## config.mk

```make
export PLATFORM = ihp-sg13g2
export DESIGN_NAME = seg_scan_ctrl
export DESIGN_NICKNAME = d
export VERILOG_FILES = /design/src/rtl/seg_pkg.sv /design/src/rtl/seg_scan_timer.sv /design/src/rtl/seg_scan_ctrl.sv
export SDC_FILE = /design/constraint.sdc
export NUM_CORES = 1
export LEC_CHECK = 0
export BUFFER_PORTS_ARGS = -buffer_cell sg13g2_buf_2
export CORE_ASPECT_RATIO = 0.7
export CORE_MARGIN = 24
export CORE_UTILIZATION = 50
export CTS_CLUSTER_DIAMETER = 200
export CTS_CLUSTER_SIZE = 8
export DETAILED_ROUTE_END_ITERATION = 10
export PLACE_DENSITY = 0.71
export SLEW_MARGIN = 10
export SYNTH_ARGS = -nofsm -noshare
export SYNTH_HDL_FRONTEND = slang
export SYNTH_SLANG_ARGS = --single-unit
export TNS_END_PERCENT = 10
```

## constraint.sdc

```tcl
create_clock -name clock -period 1.7 [get_ports clock]
set_clock_uncertainty 0.05 [all_clocks]
set_input_delay 0.085 -clock clock [delete_from_list [all_inputs] [get_ports clock]]
set_output_delay 0.085 -clock clock [all_outputs]
set_load 0.005 [all_outputs]
```

## src/rtl/seg_pkg.sv

```systemverilog
// Shared types and constants for the 7-segment scan controller and its decoder.
package seg_pkg;

  typedef enum logic [1:0] {
    IDLE  = 2'd0,
    SHOW  = 2'd1,
    BLANK = 2'd2
  } scan_state_t;

  // Common-anode segments are active-low, so an all-ones pattern is dark.
  localparam int unsigned SEG_W      = 7;
  localparam logic [6:0]  SEG_BLANK  = 7'h7F;
  localparam int unsigned MIN_DIGITS = 2;
  localparam int unsigned MAX_DIGITS = 8;

  // Width of a down-counter able to hold the larger of two durations.
  function automatic int unsigned cnt_width(input int unsigned a, input int unsigned b);
    return $clog2(((a > b) ? a : b) + 1);
  endfunction

endpackage

```

## src/rtl/seg_scan_timer.sv

```systemverilog
// Loadable down-counter that times both the SHOW and BLANK phases.
module seg_scan_timer #(
  parameter int unsigned CW = 4
) (
  input  logic          clock,
  input  logic          reset_n,
  input  logic          load,
  input  logic [CW-1:0] load_val,
  output logic          done_c,
  output logic          near_c
);

  logic [CW-1:0] cnt_q;

  always_ff @(posedge clock or negedge reset_n) begin
    if (!reset_n) begin
      cnt_q <= '0;
    end else if (load) begin
      cnt_q <= load_val;
    end else if (cnt_q != '0) begin
      cnt_q <= cnt_q - CW'(1);
    end
  end

  // done marks the final cycle of a phase; near marks the cycle before it.
  assign done_c = (cnt_q == '0);
  assign near_c = (cnt_q == CW'(1));

endmodule

```

## src/rtl/seg_scan_ctrl.sv

```systemverilog
// Time-multiplexed digit scanner: per-digit value registers, one shared decoder
// input, blank gaps between digits and decoder-aligned one-hot digit enables.
module seg_scan_ctrl
  import seg_pkg::*;
#(
  parameter int unsigned N_DIGITS     = 4,
  parameter int unsigned DW           = 8,
  parameter int unsigned PRESCALE     = 1000,
  parameter int unsigned BLANK_CYCLES = 2,
  parameter int unsigned DEC_LAT      = 1
) (
  input  logic                        clock,
  input  logic                        reset_n,
  input  logic                        enable,
  input  logic                        lz_blank,
  input  logic                        wr_en,
  input  logic [$clog2(N_DIGITS)-1:0] wr_addr,
  input  logic [DW-1:0]               wr_data,
  output logic [DW-1:0]               dec_value,
  output logic [N_DIGITS-1:0]         digit_sel,
  output logic                        frame_tick
);

  localparam int unsigned AW       = $clog2(N_DIGITS);
  localparam int unsigned CW       = cnt_width(PRESCALE, BLANK_CYCLES);
  localparam bit          HAS_GAP  = (BLANK_CYCLES > 0);
  localparam bit          GAP_ONE  = (BLANK_CYCLES == 1);
  localparam bit          SHOW_ONE = (PRESCALE == 1);
  localparam logic [AW-1:0] LAST      = AW'(N_DIGITS - 1);
  localparam logic [CW-1:0] SHOW_LOAD = CW'(PRESCALE - 1);
  localparam logic [CW-1:0] GAP_LOAD  = CW'(HAS_GAP ? BLANK_CYCLES - 1 : 0);

  scan_state_t         state_q;
  logic [AW-1:0]       idx_q;
  logic [N_DIGITS-1:0] sel_q;
  logic [DW-1:0]       digit_q [N_DIGITS];

  logic [N_DIGITS-1:0] zero_from_c;
  logic [AW-1:0]       idx_adv_c;
  logic [N_DIGITS-1:0] sel_adv_c;
  logic                tmr_load_c;
  logic [CW-1:0]       tmr_val_c;
  logic                tmr_done_c;
  logic                tmr_near_c;

  // Digit registers accept writes in every state; out-of-range addresses drop.
  always_ff @(posedge clock or negedge reset_n) begin
    if (!reset_n) begin
      for (int i = 0; i < int'(N_DIGITS); i++) digit_q[i] <= '0;
    end else if (wr_en && (32'(wr_addr) < 32'(N_DIGITS))) begin
      digit_q[wr_addr] <= wr_data;
    end
  end

  // zero_from_c[k]: every digit at position k and above holds zero.
  always_comb begin
    logic acc;
    acc         = 1'b1;
    zero_from_c = '0;
    for (int k = int'(N_DIGITS) - 1; k >= 0; k--) begin
      acc            = acc & (digit_q[k] == '0);
      zero_from_c[k] = acc;
    end
  end

  // Enable for the next digit; digit 0 always lights so a zero value shows "0".
  always_comb begin
    idx_adv_c = (idx_q == LAST) ? '0 : idx_q + AW'(1);
    sel_adv_c = N_DIGITS'(1) << idx_adv_c;
    if (lz_blank && (idx_adv_c != '0) && zero_from_c[idx_adv_c]) sel_adv_c = '0;
  end

  always_comb begin
    tmr_load_c = 1'b0;
    tmr_val_c  = '0;
    unique case (state_q)
      IDLE: begin
        if (enable) begin
          tmr_load_c = 1'b1;
          tmr_val_c  = SHOW_LOAD;
        end
      end
      SHOW: begin
        if (!enable) begin
          tmr_load_c = 1'b1;
        end else if (tmr_done_c) begin
          tmr_load_c = 1'b1;
          tmr_val_c  = HAS_GAP ? GAP_LOAD : SHOW_LOAD;
        end
      end
      BLANK: begin
        if (!enable) begin
          tmr_load_c = 1'b1;
        end else if (tmr_done_c) begin
          tmr_load_c = 1'b1;
          tmr_val_c  = SHOW_LOAD;
        end
      end
      default: tmr_load_c = 1'b1;
    endcase
  end

  seg_scan_timer #(.CW(CW)) u_timer (
    .clock    (clock),
    .reset_n  (reset_n),
    .load     (tmr_load_c),
    .load_val (tmr_val_c),
    .done_c   (tmr_done_c),
    .near_c   (tmr_near_c)
  );

  // Scan FSM; frame_tick is set one edge early so it lands on the slot's last cycle.
  always_ff @(posedge clock or negedge reset_n) begin
    if (!reset_n) begin
      state_q    <= IDLE;
      idx_q      <= '0;
      sel_q      <= '0;
      dec_value  <= '0;
      frame_tick <= 1'b0;
    end else begin
      frame_tick <= 1'b0;
      unique case (state_q)
        IDLE: begin
          sel_q <= '0;
          if (enable) begin
            state_q   <= SHOW;
            idx_q     <= '0;
            dec_value <= digit_q[0];
            sel_q     <= N_DIGITS'(1);
          end
        end
        SHOW: begin
          if (!enable) begin
            state_q <= IDLE;
            idx_q   <= '0;
            sel_q   <= '0;
          end else if (tmr_done_c) begin
            if (HAS_GAP) begin
              state_q    <= BLANK;
              sel_q      <= '0;
              frame_tick <= GAP_ONE && (idx_q == LAST);
            end else begin
              idx_q      <= idx_adv_c;
              dec_value  <= digit_q[idx_adv_c];
              sel_q      <= sel_adv_c;
              frame_tick <= SHOW_ONE && (idx_adv_c == LAST);
            end
          end else begin
            frame_tick <= !HAS_GAP && (idx_q == LAST) && tmr_near_c;
          end
        end
        BLANK: begin
          if (!enable) begin
            state_q <= IDLE;
            idx_q   <= '0;
            sel_q   <= '0;
          end else if (tmr_done_c) begin
            state_q    <= SHOW;
            idx_q      <= idx_adv_c;
            dec_value  <= digit_q[idx_adv_c];
            sel_q      <= sel_adv_c;
            frame_tick <= !HAS_GAP && SHOW_ONE && (idx_adv_c == LAST);
          end else begin
            frame_tick <= (idx_q == LAST) && tmr_near_c;
          end
        end
        default: begin
          state_q <= IDLE;
          idx_q   <= '0;
          sel_q   <= '0;
        end
      endcase
    end
  end

  // Delay the enables to line up with the decoder's registered segment output.
  if (DEC_LAT == 0) begin : g_no_pipe
    assign digit_sel = sel_q;
  end else begin : g_pipe
    logic [N_DIGITS-1:0] pipe_q [DEC_LAT];

    always_ff @(posedge clock or negedge reset_n) begin
      if (!reset_n) begin
        for (int i = 0; i < int'(DEC_LAT); i++) pipe_q[i] <= '0;
      end else begin
        pipe_q[0] <= sel_q;
        for (int i = 1; i < int'(DEC_LAT); i++) pipe_q[i] <= pipe_q[i-1];
      end
    end

    assign digit_sel = pipe_q[DEC_LAT-1];
  end

endmodule

```

# ---- Word level (Yosys, flattened, before mapping)
# Index checks and enable logic that the tools add are counted.
dict set report word_totals {
  ff_bits 63
  output_inout_bits 13
}
dict set report op_classes {
  add_sub_neg 2
  order_cmp 4
  n_eq_ne 10
  shifts 1
  mux 46
  n_bitwise 5
  n_reduce_logical 19
}
# operator n
set op_table {}
lappend op_table {{2-to-1 mux 10 bit} 5}
lappend op_table {{2-to-1 mux 8 bit} 6}
lappend op_table {{bitwise mux 32 bit} 1}
lappend op_table {{zero test 8 bit} 4}
lappend op_table {{one-hot mux 10 bit (3 select lines)} 1}
lappend op_table {{2-to-1 mux 2 bit} 10}
lappend op_table {{2-to-1 mux 4 bit} 5}
lappend op_table {{binary-select mux 8 bit (select 2 bit)} 1}
lappend op_table {{demux 8 bit (select 2 bit)} 1}
lappend op_table {{one-hot mux 8 bit (2 select lines)} 1}
lappend op_table {{one-hot mux 2 bit (3 select lines)} 2}
lappend op_table {{one-hot mux 4 bit (3 select lines)} 1}
lappend op_table {{equality test 10 x 1 -> 1 bit (second input constant)} 1}
lappend op_table {{zero test 10 bit} 1}
lappend op_table {{2-to-1 mux 1 bit} 10}
lappend op_table {{nonzero test 10 bit} 1}
lappend op_table {{subtractor 10 x 1 -> 10 bit (second input constant)} 1}
lappend op_table {{inequality test 2 bit (second input constant)} 4}
lappend op_table {{greater-or-equal comparator 3 bit (second input constant)} 2}
lappend op_table {{inequality test 3 bit (second input constant)} 2}
lappend op_table {{NOT 2 -> 3 bit} 2}
lappend op_table {{AND reduction 3 bit} 2}
lappend op_table {{nonzero test 2 bit} 3}
lappend op_table {{equality test 2 bit (second input constant)} 2}
lappend op_table {{13 further kinds} 18}

# ---- Logic depth before layout (Yosys ltp)
# Gate-level depths: netlist (run 1).
dict set report depth {
  word_depth 11
  mapped_depth 8
}

# ---- Modules after synthesis
# A second synthesis (run 1) with hierarchy kept.
dict set report hier_totals {
  cells_unflattened 282
  area_unflattened_um2 5631.1
}
# mod n_inst cells_per_inst area_each_um2 seq_area_each_um2
set by_module_without_submodules {}
lappend by_module_without_submodules {seg_scan_ctrl 1 218 4593.4 2596.4}
lappend by_module_without_submodules {seg_scan_timer 1 64 1037.8 489.9}

# ---- Least setup slack after synthesis (run 1)
# No wires, ideal clock.
dict set report synth_timing {
  path_type {flip-flop to flip-flop}
  start {register u_timer.cnt_q[0]}
  end {register dec_value[7]}
  t_arrival_ps 1040
  t_required_ps 1522
  setup_slack_ps 483
  path_stages_with_launch 8
  n_path_buf 3
  cell_sequence {dfrbpq_1 > or4_1 > buf_4 > nor3_2 > o21ai_1 > buf_4 > buf_16 > o21ai_1}
}
dict set report synth_via {
  elab_chain_len 3
}
# element line
set synth_rtl {}
lappend synth_rtl {{from (decl)} seg_scan_timer.sv:13} ;# logic [CW-1:0] cnt_q;
lappend synth_rtl {{from (signal assigned)} seg_scan_timer.sv:19} ;# cnt_q <= load_val;
lappend synth_rtl {{from (signal assigned)} seg_scan_timer.sv:21} ;# cnt_q <= cnt_q - CW'(1);
lappend synth_rtl {{zero test 10 bit} seg_scan_timer.sv:26} ;# assign done_c = (cnt_q == '0);
lappend synth_rtl {{inequality test 2 bit (no line)} n/a}
lappend synth_rtl {{AND reduction 4 bit (no line)} n/a}
lappend synth_rtl {{to (signal assigned)} seg_scan_ctrl.sv:128} ;# dec_value <= digit_q[0];
lappend synth_rtl {{to (signal assigned)} seg_scan_ctrl.sv:144} ;# dec_value <= digit_q[idx_adv_c];
lappend synth_rtl {{to (signal assigned)} seg_scan_ctrl.sv:160} ;# dec_value <= digit_q[idx_adv_c];
lappend synth_rtl {{to (decl)} seg_scan_ctrl.sv:19} ;# output logic [DW-1:0] dec_value,
# Every way passes these cells.
# A chain may end at the register's enable or synchronous reset.

# ---- Worst setup path after layout (run 1)
dict set report layout_timing {
  start {register u_timer.cnt_q[0]}
  end {register dec_value[2]}
}
# Same word-level chain as after synthesis.

==> metrics.txt, run 1 <==
CTS root buf buf_4; area of the multi-input gates 2310 µm²; Yosys reg bits 63; die span in y 136.7 µm; cell family with most CP delay simple AND/OR/NAND/NOR gates; Worst Path Max Fanout 8; vias per cell 6.689; number of global-route vias before repair 2584; Req. time, crit path 1.86 ns; CP Buf/Inv Count 1; first-pass GRT wire length 16.54 mm; chip width 174.7 µm; vias roughly 2400; TritonCTS Buffers 17; Slew @ Worst Pin 0.5087 ns; final net count about 380; DR DRC count 0; Area growth, synth to finish 14.57%; CTS tree built; routability cong. 0.4910; Ant. Diodes 0; placed cells 335; fillers 536; PD cells about 600 nW/µm²; drt total wl 10.16 mm; final setup violation count 0; final antenna-violating net count 0; worst-case reg-to-reg path depth 6; initial antenna violation count 0; Fin Setup TNS 0 ns; GRT overflow 0; reg2reg end dec_value[2]$_DFFE_PN0P_; RSZ-0062 raised after global routing no; routed length per placed instance 27.98 µm; cell mode on critical path o21ai_1; max-fanout violation count 1; clock-pin slew on the worst setup and hold paths 0.03 ns; hold path depth 3; port buffer count 27; HP Class input port to register; max-slew violations 0; TritonCTS sink count 63; DPL Wire Length 7.701 mm; Worst-Skew Late Latency 0.34 ns; failing checks fanout limit; CTS resizes 0; H-Tree Depth 4; share of cells above drive strength 1 about 14%; Hold EP digit_q[27]$_DFFE_PN0P_; Non-Filler Instances 363; Peak VDD IR ~6.3 mV; Synth cell types 29; Synth warnings 1; largest net degree at the start of global routing 17; Rel. slew slack 79.71%; Syn Std Cell Area 5617 µm²; CTS max path bufs 2; max incr delay on CP 0.31 ns; Reg2Reg Launch Point u_timer.cnt_q[0]$_DFFE_PN0P_; Area after DPL 5875 µm²; Top Ports 28; post-synthesis instance total 299; endpoint class of the critical path register; max-cap violations 0; First DRT Iteration DRCs 163; Final min period 1.440 ns; Critical Path Source Type register; Final Cycle Share 84.69%; DRT Pass-1 Iters 4; CP arrival 1.60 ns; kind of critical path register to register; outcome finished, violations left; Core Footprint 10500 µm²; register area share after synthesis 54.95%; fmax 694.6 MHz; setup ws final around 0.26 ns; post-route cell area 6436 µm²; Syn Nets around 310; GRT Total Usage 6.222%; reg-to-reg setup timing slack 0.26 ns; Cell Rows 22; critical path's slowest cell or4_1; min-delay src wr_addr[0]; synthesized area per cell about 19 µm²; Starting Density 53.51%; final hold violations 0; Leak Pwr 293.7 nW; tap cell count 0; die area 23880 µm²; Storage cell area just over 3000 µm²; Place WS 0.2638 ns; worst-path cell chain or4_1 > nor3_2 > o21ai_1 > buf_1 > nand2_1 > o21ai_1
[sequential cells by signal, indices dropped and copies added, names as in the netlist]
register,count
frame_tick,1
idx_q,2
sel_q,4
dec_value,8
state_q,2
digit_q,32
digit_sel,4
u_timer.cnt_q,10
[worst min-delay path, delay by kind of cell]
| kind | cells | cell delay (ns) |
|---|---|---|
| simple gates | 1 | 0.12 |
| mux | 1 | 0.12 |
| buf+inv | 1 | 0.07 |
[metal layers]
metal   vias to the layer above  track usage [%]  wire length [µm]
Metal2                     1141            14.18              4752
Metal5                        -                0                 0
Metal1                     1239                -                 -
Metal4                        0           0.1556               195
Metal3                       48            10.97              5207
[cells in the mapped netlist (all sizes together)]
library cell  count  area share (%)
a221oi            1            0.26
nand3b            1            0.23
nand2b            3            0.48
nand3             7             1.1
mux2             35              11
and2             13             2.1
nor3             12             2.3
xnor2             6             1.6
xor2              3            0.78
or2               1            0.16
a22oi            11             2.1
dfrbpq           63              55
inv               9            0.87
or4               1            0.26
or3               2            0.48
nor2              9             1.2
nor2b             7             1.1
o21ai            37             6.0
buf              16             3.1
nor4             12             2.3
a21oi            19             3.1
nand2            29             3.7
a21o              2            0.45
[area by class of cell]
cell class                      instances  share of cell area (%)
Sequential cell                        63                   47.96
Timing Repair Buffer                   62                   9.219
Inverter                                9                  0.7612
Clock inverter                          1                 0.08458
Multi-Input combinational cell        211                   35.89
Clock buffer                           17                   6.090
[cell usage in the layout (no fill, tap or decap)]
master         instances
xnor2_1                6
and2_1                13
a221oi_1               1
buf_8                 16
or4_1                  1
dlygate4sd3_1         10
nand3_1                7
a21oi_1               19
buf_4                  1
inv_1                 10
nand3b_1               1
or3_2                  1
buf_1                 23
a21o_1                 2
dfrbpq_1              63
nor4_1                12
nor2b_1                7
nor3_2                 3
nor2_1                 8
mux2_1                35
buf_2                 29
nor3_1                 9
or3_1                  1
nand2_1               29
a22oi_1               11
xor2_1                 3
o21ai_1               37
or2_1                  1
nand2b_1               3
nor2_2                 1
[stage by stage]
stage          hold WS (ns)  utilization [%]  power, mW
2_1_floorplan        0.1320                -      2.605
3_5_place_dp         0.1569            55.96      2.751
3_3_place_gp         0.1549            55.96      2.739
5_1_grt             0.06595            61.30      4.000
4_1_cts             0.06138            61.30      3.874
6_report            0.07306            61.30      3.860
[worst max-delay path by stage]
| stage | startpoint | slack, ns | cells past startpoint | endpoint |
|---|---|---|---|---|
| floorplan | u_timer.cnt_q[0]$_DFFE_PN0P_ | 0.48 | 7 | dec_value[7]$_DFFE_PN0P_ |
| global placement | u_timer.cnt_q[0]$_DFFE_PN0P_ | 0.35 | 5 | dec_value[0]$_DFFE_PN0P_ |
| detailed placement | u_timer.cnt_q[0]$_DFFE_PN0P_ | 0.26 | 5 | dec_value[4]$_DFFE_PN0P_ |
| CTS | u_timer.cnt_q[0]$_DFFE_PN0P_ | 0.27 | 6 | dec_value[2]$_DFFE_PN0P_ |
| global route | u_timer.cnt_q[0]$_DFFE_PN0P_ | 0.14 | 6 | dec_value[2]$_DFFE_PN0P_ |
| finish | u_timer.cnt_q[0]$_DFFE_PN0P_ | 0.26 | 6 | dec_value[2]$_DFFE_PN0P_ |
[power breakdown]
group	internal, mW	total, mW	switching, mW
combinational	0.206	0.375	0.169
sequential	2.26	2.38	0.115
clock	0.710	1.11	0.399
[repair_timing]
item	CTS	global route
setup buffers	0	0
hold endpoints to repair	38	0
hold buffers	10	0
[cells by family after synthesis]
| kind of cell | synth area share, % |
|---|---|
| flip-flops | 54.95 |
| AND/OR/NAND/NOR | 15.60 |
| XOR/XNOR | 2.326 |
| AO/OA/AOI/OAI | 11.88 |
| buffers and inverters | 3.941 |
| multiplexers | 11.31 |
No activity file was read; power rests on OpenSTA's default activity.
==> run 2, diff against run 1 <==
Clock period 1.7 ns to 1.4 ns, I/O delays scaled along.
==> metrics.txt, run 2 (synthesis results as in run 1) <==
First DRT Iteration DRCs 111; Peak VDD IR 8.018 mV; Area growth, synth to finish 16.12%; routability cong. 0.4939; Leak Pwr 292.0 nW; DPL Wire Length between 7 and 8 mm; Hold EP digit_q[16]$_DFFE_PN0P_; DR DRC count 0; Worst Path Max Fanout 6; Top Ports 28; Critical Path Source u_timer.cnt_q[1]$_DFFE_PN0P_; tap cell count 0; Cell Rows 22; largest net degree at the start of global routing 17; final core utilization between 60% and 70%; share of cells above drive strength 1 13.90%; reg2reg end u_timer.cnt_q[8]$_DFFE_PN0P_; chip width roughly 170 µm; vias around 2400; reg-to-reg setup timing slack 0.08 ns; vias per cell roughly 6.4; final hold violations 0; routed length per placed instance 27.47 µm; TritonCTS Buffers 17; max incr delay on CP roughly 0.28 ns; die span in y 136.7 µm; Fin Setup TNS 0 ns; max-slew violations 0; final antenna-violating net count 0; Non-Filler Instances 374; GRT overflow 0; CP arrival approximately 1.5 ns; worst-case reg-to-reg path depth 6; number of flip-flops in the largest register 32; first-pass GRT wire length 16.45 mm; final net count 390; Hold WS 0.06072 ns; critical path's slowest cell or4_1; GRT Total Usage 6.164%; Core Footprint 10500 µm²; Ant. Diodes 0; failing checks fanout limit; clock-pin slew on the worst setup and hold paths about 0.030 ns; CTS max path bufs 2; Reg2Reg Launch Point u_timer.cnt_q[1]$_DFFE_PN0P_; hold path depth 3; Final min period 1.319 ns; CTS root buf buf_4; fmax 758.4 MHz; min-delay src wr_addr[1]; final setup violation count 0; most common cell after layout, fill and taps aside dfrbpq_1; DRT Pass-1 Iters 4; Req. time, crit path 1.55 ns; kind of critical path register to register; Largest Register digit_q; port buffer count 27; setup ws final 0.08140 ns; Starting Density 53.51%; largest registers digit_q x32, u_timer.cnt_q x10, dec_value x8; Worst-Skew Late Latency 0.33 ns; CTS tree built; endpoint class of the critical path register; most frequent cells in the layout 63 x dfrbpq_1, 37 x o21ai_1, 35 x mux2_1; number of global-route vias before repair about 2700; post-route cell area 6523 µm²; placed cells 342; max-fanout violation count 1; outcome finished, violations left; Critical Path Source Type register; Final Cycle Share 94.19%; PD cells 718.3 nW/µm²; H-Tree Depth 4; fillers 522; Place WS 0.05006 ns; Slew @ Worst Pin 0.5787 ns; initial antenna violation count 0; HP Class input port to register; Area after DPL between 5000 and 6000 µm²; worst-path cell chain or4_1 > buf_4 > nor3_1 > xor2_1 > a21oi_1 > o21ai_1; die area 23880 µm²; Rel. slew slack approximately 77%; TritonCTS sink count 63; max-cap violations 0; Final Power 4.685 mW; CTS resizes 0; drt total wl 10.27 mm
==> run 2: cell types whose count changed in the layout (fill, tap and decap cells not counted) <==
cell   previous run  this run
buf_1            23        33
buf_4             1         2
==> run 2: critical path: cells and delay by family (launching register included) <==
kind / cells / cell delay [ns]
xor+xnor: 1 / 0.18
flops: 1 / 0.22
simple gates: 2 / 0.45
compound gates: 2 / 0.17
buf+inv: 1 / 0.11
==> run 2: power by group <==
group,internal (mW),total (mW),switching [mW]
combinational,0.256,0.463,0.206
sequential,2.75,2.88,0.137
clock,0.861,1.34,0.480
total,3.86,4.69,0.823
==> run 2: worst max path at each step <==
stage                                        end  cells after the start
floorplan               dec_value[7]$_DFFE_PN0P_                      7
global placement    u_timer.cnt_q[8]$_DFFE_PN0P_                      5
detailed placement      dec_value[4]$_DFFE_PN0P_                      5
CTS                     dec_value[6]$_DFFE_PN0P_                      5
global route        u_timer.cnt_q[8]$_DFFE_PN0P_                      6
finish              u_timer.cnt_q[8]$_DFFE_PN0P_                      6
==> run 2: cell type report <==
class	instances	area, µm²	area share [%]
Inverter	9	48.99	0.7510
Clock buffer	17	391.9	6.008
Multi-Input combinational cell	211	2310	35.41
Clock inverter	1	5.443	0.08345
Timing Repair Buffer	73	680.4	10.43
Sequential cell	63	3086	47.32
==> run 2: repair_timing <==
item                                    in CTS  in global routing
endpoints found under the setup margin       0                 11
endpoints found under the hold margin       38                  0
hold buffers                                10                  0
setup buffers                                0                  4
==> run 2: metal layers <==
metal   GRT usage [%]  vias to the layer above  wire length (µm)
Metal5              0                        -                 0
Metal4        0.03891                        0               254
Metal3          11.30                       48              5267
Metal2          13.58                     1098              4753
Metal1              -                     1262                 -
==> run 3, diff against run 2 <==
Settings changed: CORE_UTILIZATION 50 to 40, PLACE_DENSITY 0.71 to not set.
==> metrics.txt, run 3 (synthesis results as in run 1) <==
Peak VDD IR about 10 mV; DRT Pass-1 Iters 4; worst-path cell chain nor4_1 > nand3_1 > buf_1 > buf_1 > a21oi_1 > o21ai_1; TritonCTS Buffers 17; max-slew violations 0; Final Power 5.711 mW; First DRT Iteration DRCs 166; CTS root buf buf_8; Slew @ Worst Pin 0.5479 ns; Rel. slew slack 78.15%; HP Class input port to register; Starting Density 41.98%; H-Tree Depth 4; routability cong. 0.4860; Non-Filler Instances ~380; share of cells above drive strength 1 13.33%; GRT Total Usage 5.472%; outcome finished, violations left; CTS max path bufs 2; CTS tree built; most frequent cells in the layout 63 x dfrbpq_1, 37 x o21ai_1, 37 x buf_1; kind of critical path register to register; max-cap violations 0; Largest Register digit_q; final hold violations 0; reg2reg end u_timer.cnt_q[1]$_DFFE_PN0P_; Worst-Skew Late Latency between 0.2 and 0.3 ns; first-pass GRT wire length between 15 and 20 mm; Final min period 1.336 ns; max incr delay on CP 0.30 ns; Critical Path Source u_timer.cnt_q[0]$_DFFE_PN0P_; PD cells 831.4 nW/µm²; Worst Path Max Fanout 7; Cell Rows 25; CTS resizes 0; largest net degree at the start of global routing 17; most common cell after layout, fill and taps aside dfrbpq_1; drt total wl about 11 mm; CP arrival 1.45 ns; TritonCTS sink count 63; GRT overflow 0; number of flip-flops in the largest register 32; die area 27910 µm²; Leak Pwr 456.5 nW; min-delay src enable; final setup violation count 0; routed length per placed instance 28.93 µm; max-fanout violation count 1; port buffer count 27; area of the multi-input gates 2310 µm²; vias 2422; Critical Path Source Type register; hold path depth 4; largest registers digit_q x32, u_timer.cnt_q x10, dec_value x8; Top Ports 28; Hold EP idx_q[0]$_DFFE_PN0P_; worst-case reg-to-reg path depth 6; endpoint class of the critical path register; initial antenna violation count 0; tap cell count 0; cell mode on critical path buf_1; critical path's slowest cell nor4_1; placed cells ~340; failing checks fanout limit; Core Footprint around 13000 µm²; clock-pin slew on the worst setup and hold paths 0.03 ns; vias per cell 6.459; Storage cell area 3086 µm²; Area growth, synth to finish 22.29%; fmax 748.5 MHz; fillers between 700 and 800; DR DRC count 0; Reg2Reg Launch Point u_timer.cnt_q[0]$_DFFE_PN0P_; Ant. Diodes 0; DPL Wire Length 7.998 mm; die span in y 147.2 µm; cell family with most CP delay simple AND/OR/NAND/NOR gates; reg-to-reg setup timing slack ~0.064 ns; Req. time, crit path 1.51 ns; final antenna-violating net count 0; stages on the worst setup path 6; final net count 391; number of global-route vias before repair between 2000 and 3000; chip width 189.6 µm; Final Cycle Share ~95%; CP Buf/Inv Count 2
run 3: cell count changes in the layout (fill, tap and decap cells not counted):
cell | before | now
buf_16 | 0 | 16
buf_8 | 16 | 1
buf_1 | 33 | 37
buf_4 | 2 | 0
buf_2 | 29 | 28
dlygate4sd3_1 | 10 | 9
run 3: timing repair:
action	4_1_cts	5_1_grt
hold buffers	9	0
setup buffers	0	4
hold endpoints to repair	33	0
endpoints found under the setup margin	0	9
run 3: worst max-delay path by stage:
stage	slack (ns)	endpoint
after floorplan	0.18	dec_value[7]$_DFFE_PN0P_
after global placement	0.12	dec_value[3]$_DFFE_PN0P_
after detailed placement	0.05	dec_value[2]$_DFFE_PN0P_
after CTS	0.05	dec_value[3]$_DFFE_PN0P_
after global routing	-0.02	dec_value[6]$_DFFE_PN0P_
final	0.06	u_timer.cnt_q[1]$_DFFE_PN0P_
run 3: worst register-to-register path, stage delays in order (launching register included):
cell      delay [ns]
dfrbpq_1        0.23
nor4_1          0.30
nand3_1         0.16
buf_1           0.16
buf_1           0.14
a21oi_1         0.10
o21ai_1         0.07
run 3: layout make-up:
| class | instances | area share, % |
|---|---|---|
| sequential | 63 | 44.93 |
| timing repair buffer | 74 | 9.746 |
| clock buffer | 17 | 10.91 |
| clock inverter | 1 | 0.07924 |
| multi-input combinational | 211 | 33.62 |
| inverter | 9 | 0.7132 |
run 3: metrics by stage:
| stage | hold WS, ns | instance area [µm²] | setup WS [ns] | setup TNS [ns] | util [%] |
|---|---|---|---|---|---|
| 6_report | 0.04436 | 6869 | 0.06391 | 0 | 51.34 |
| 5_1_grt | 0.05885 | 6869 | -0.01595 | -0.02903 | 51.34 |
| 4_1_cts | 0.03232 | 6840 | 0.04679 | 0 | 51.12 |
| 3_5_place_dp | 0.1548 | 5939 | 0.04916 | 0 | 44.38 |
| 3_3_place_gp | 0.1523 | 5939 | 0.1168 | 0 | 44.38 |
| 2_1_floorplan | 0.1170 | 5617 | 0.1828 | 0 | - |
run 3: metal layers:
layer   global-route usage, %  wire length [µm]  vias to the layer above
Metal2                  12.18              5023                     1110
Metal4                      0               266                        0
Metal3                  9.925              5560                       48
Metal5                      0                 0                        -
Metal1                      -                 -                     1264
run 3: power breakdown:
group	total, mW	internal [mW]	switching (mW)
logic	0.472	0.253	0.219
clock network	2.35	1.71	0.644
registers	2.89	2.75	0.140
total	5.71	4.71	1.00
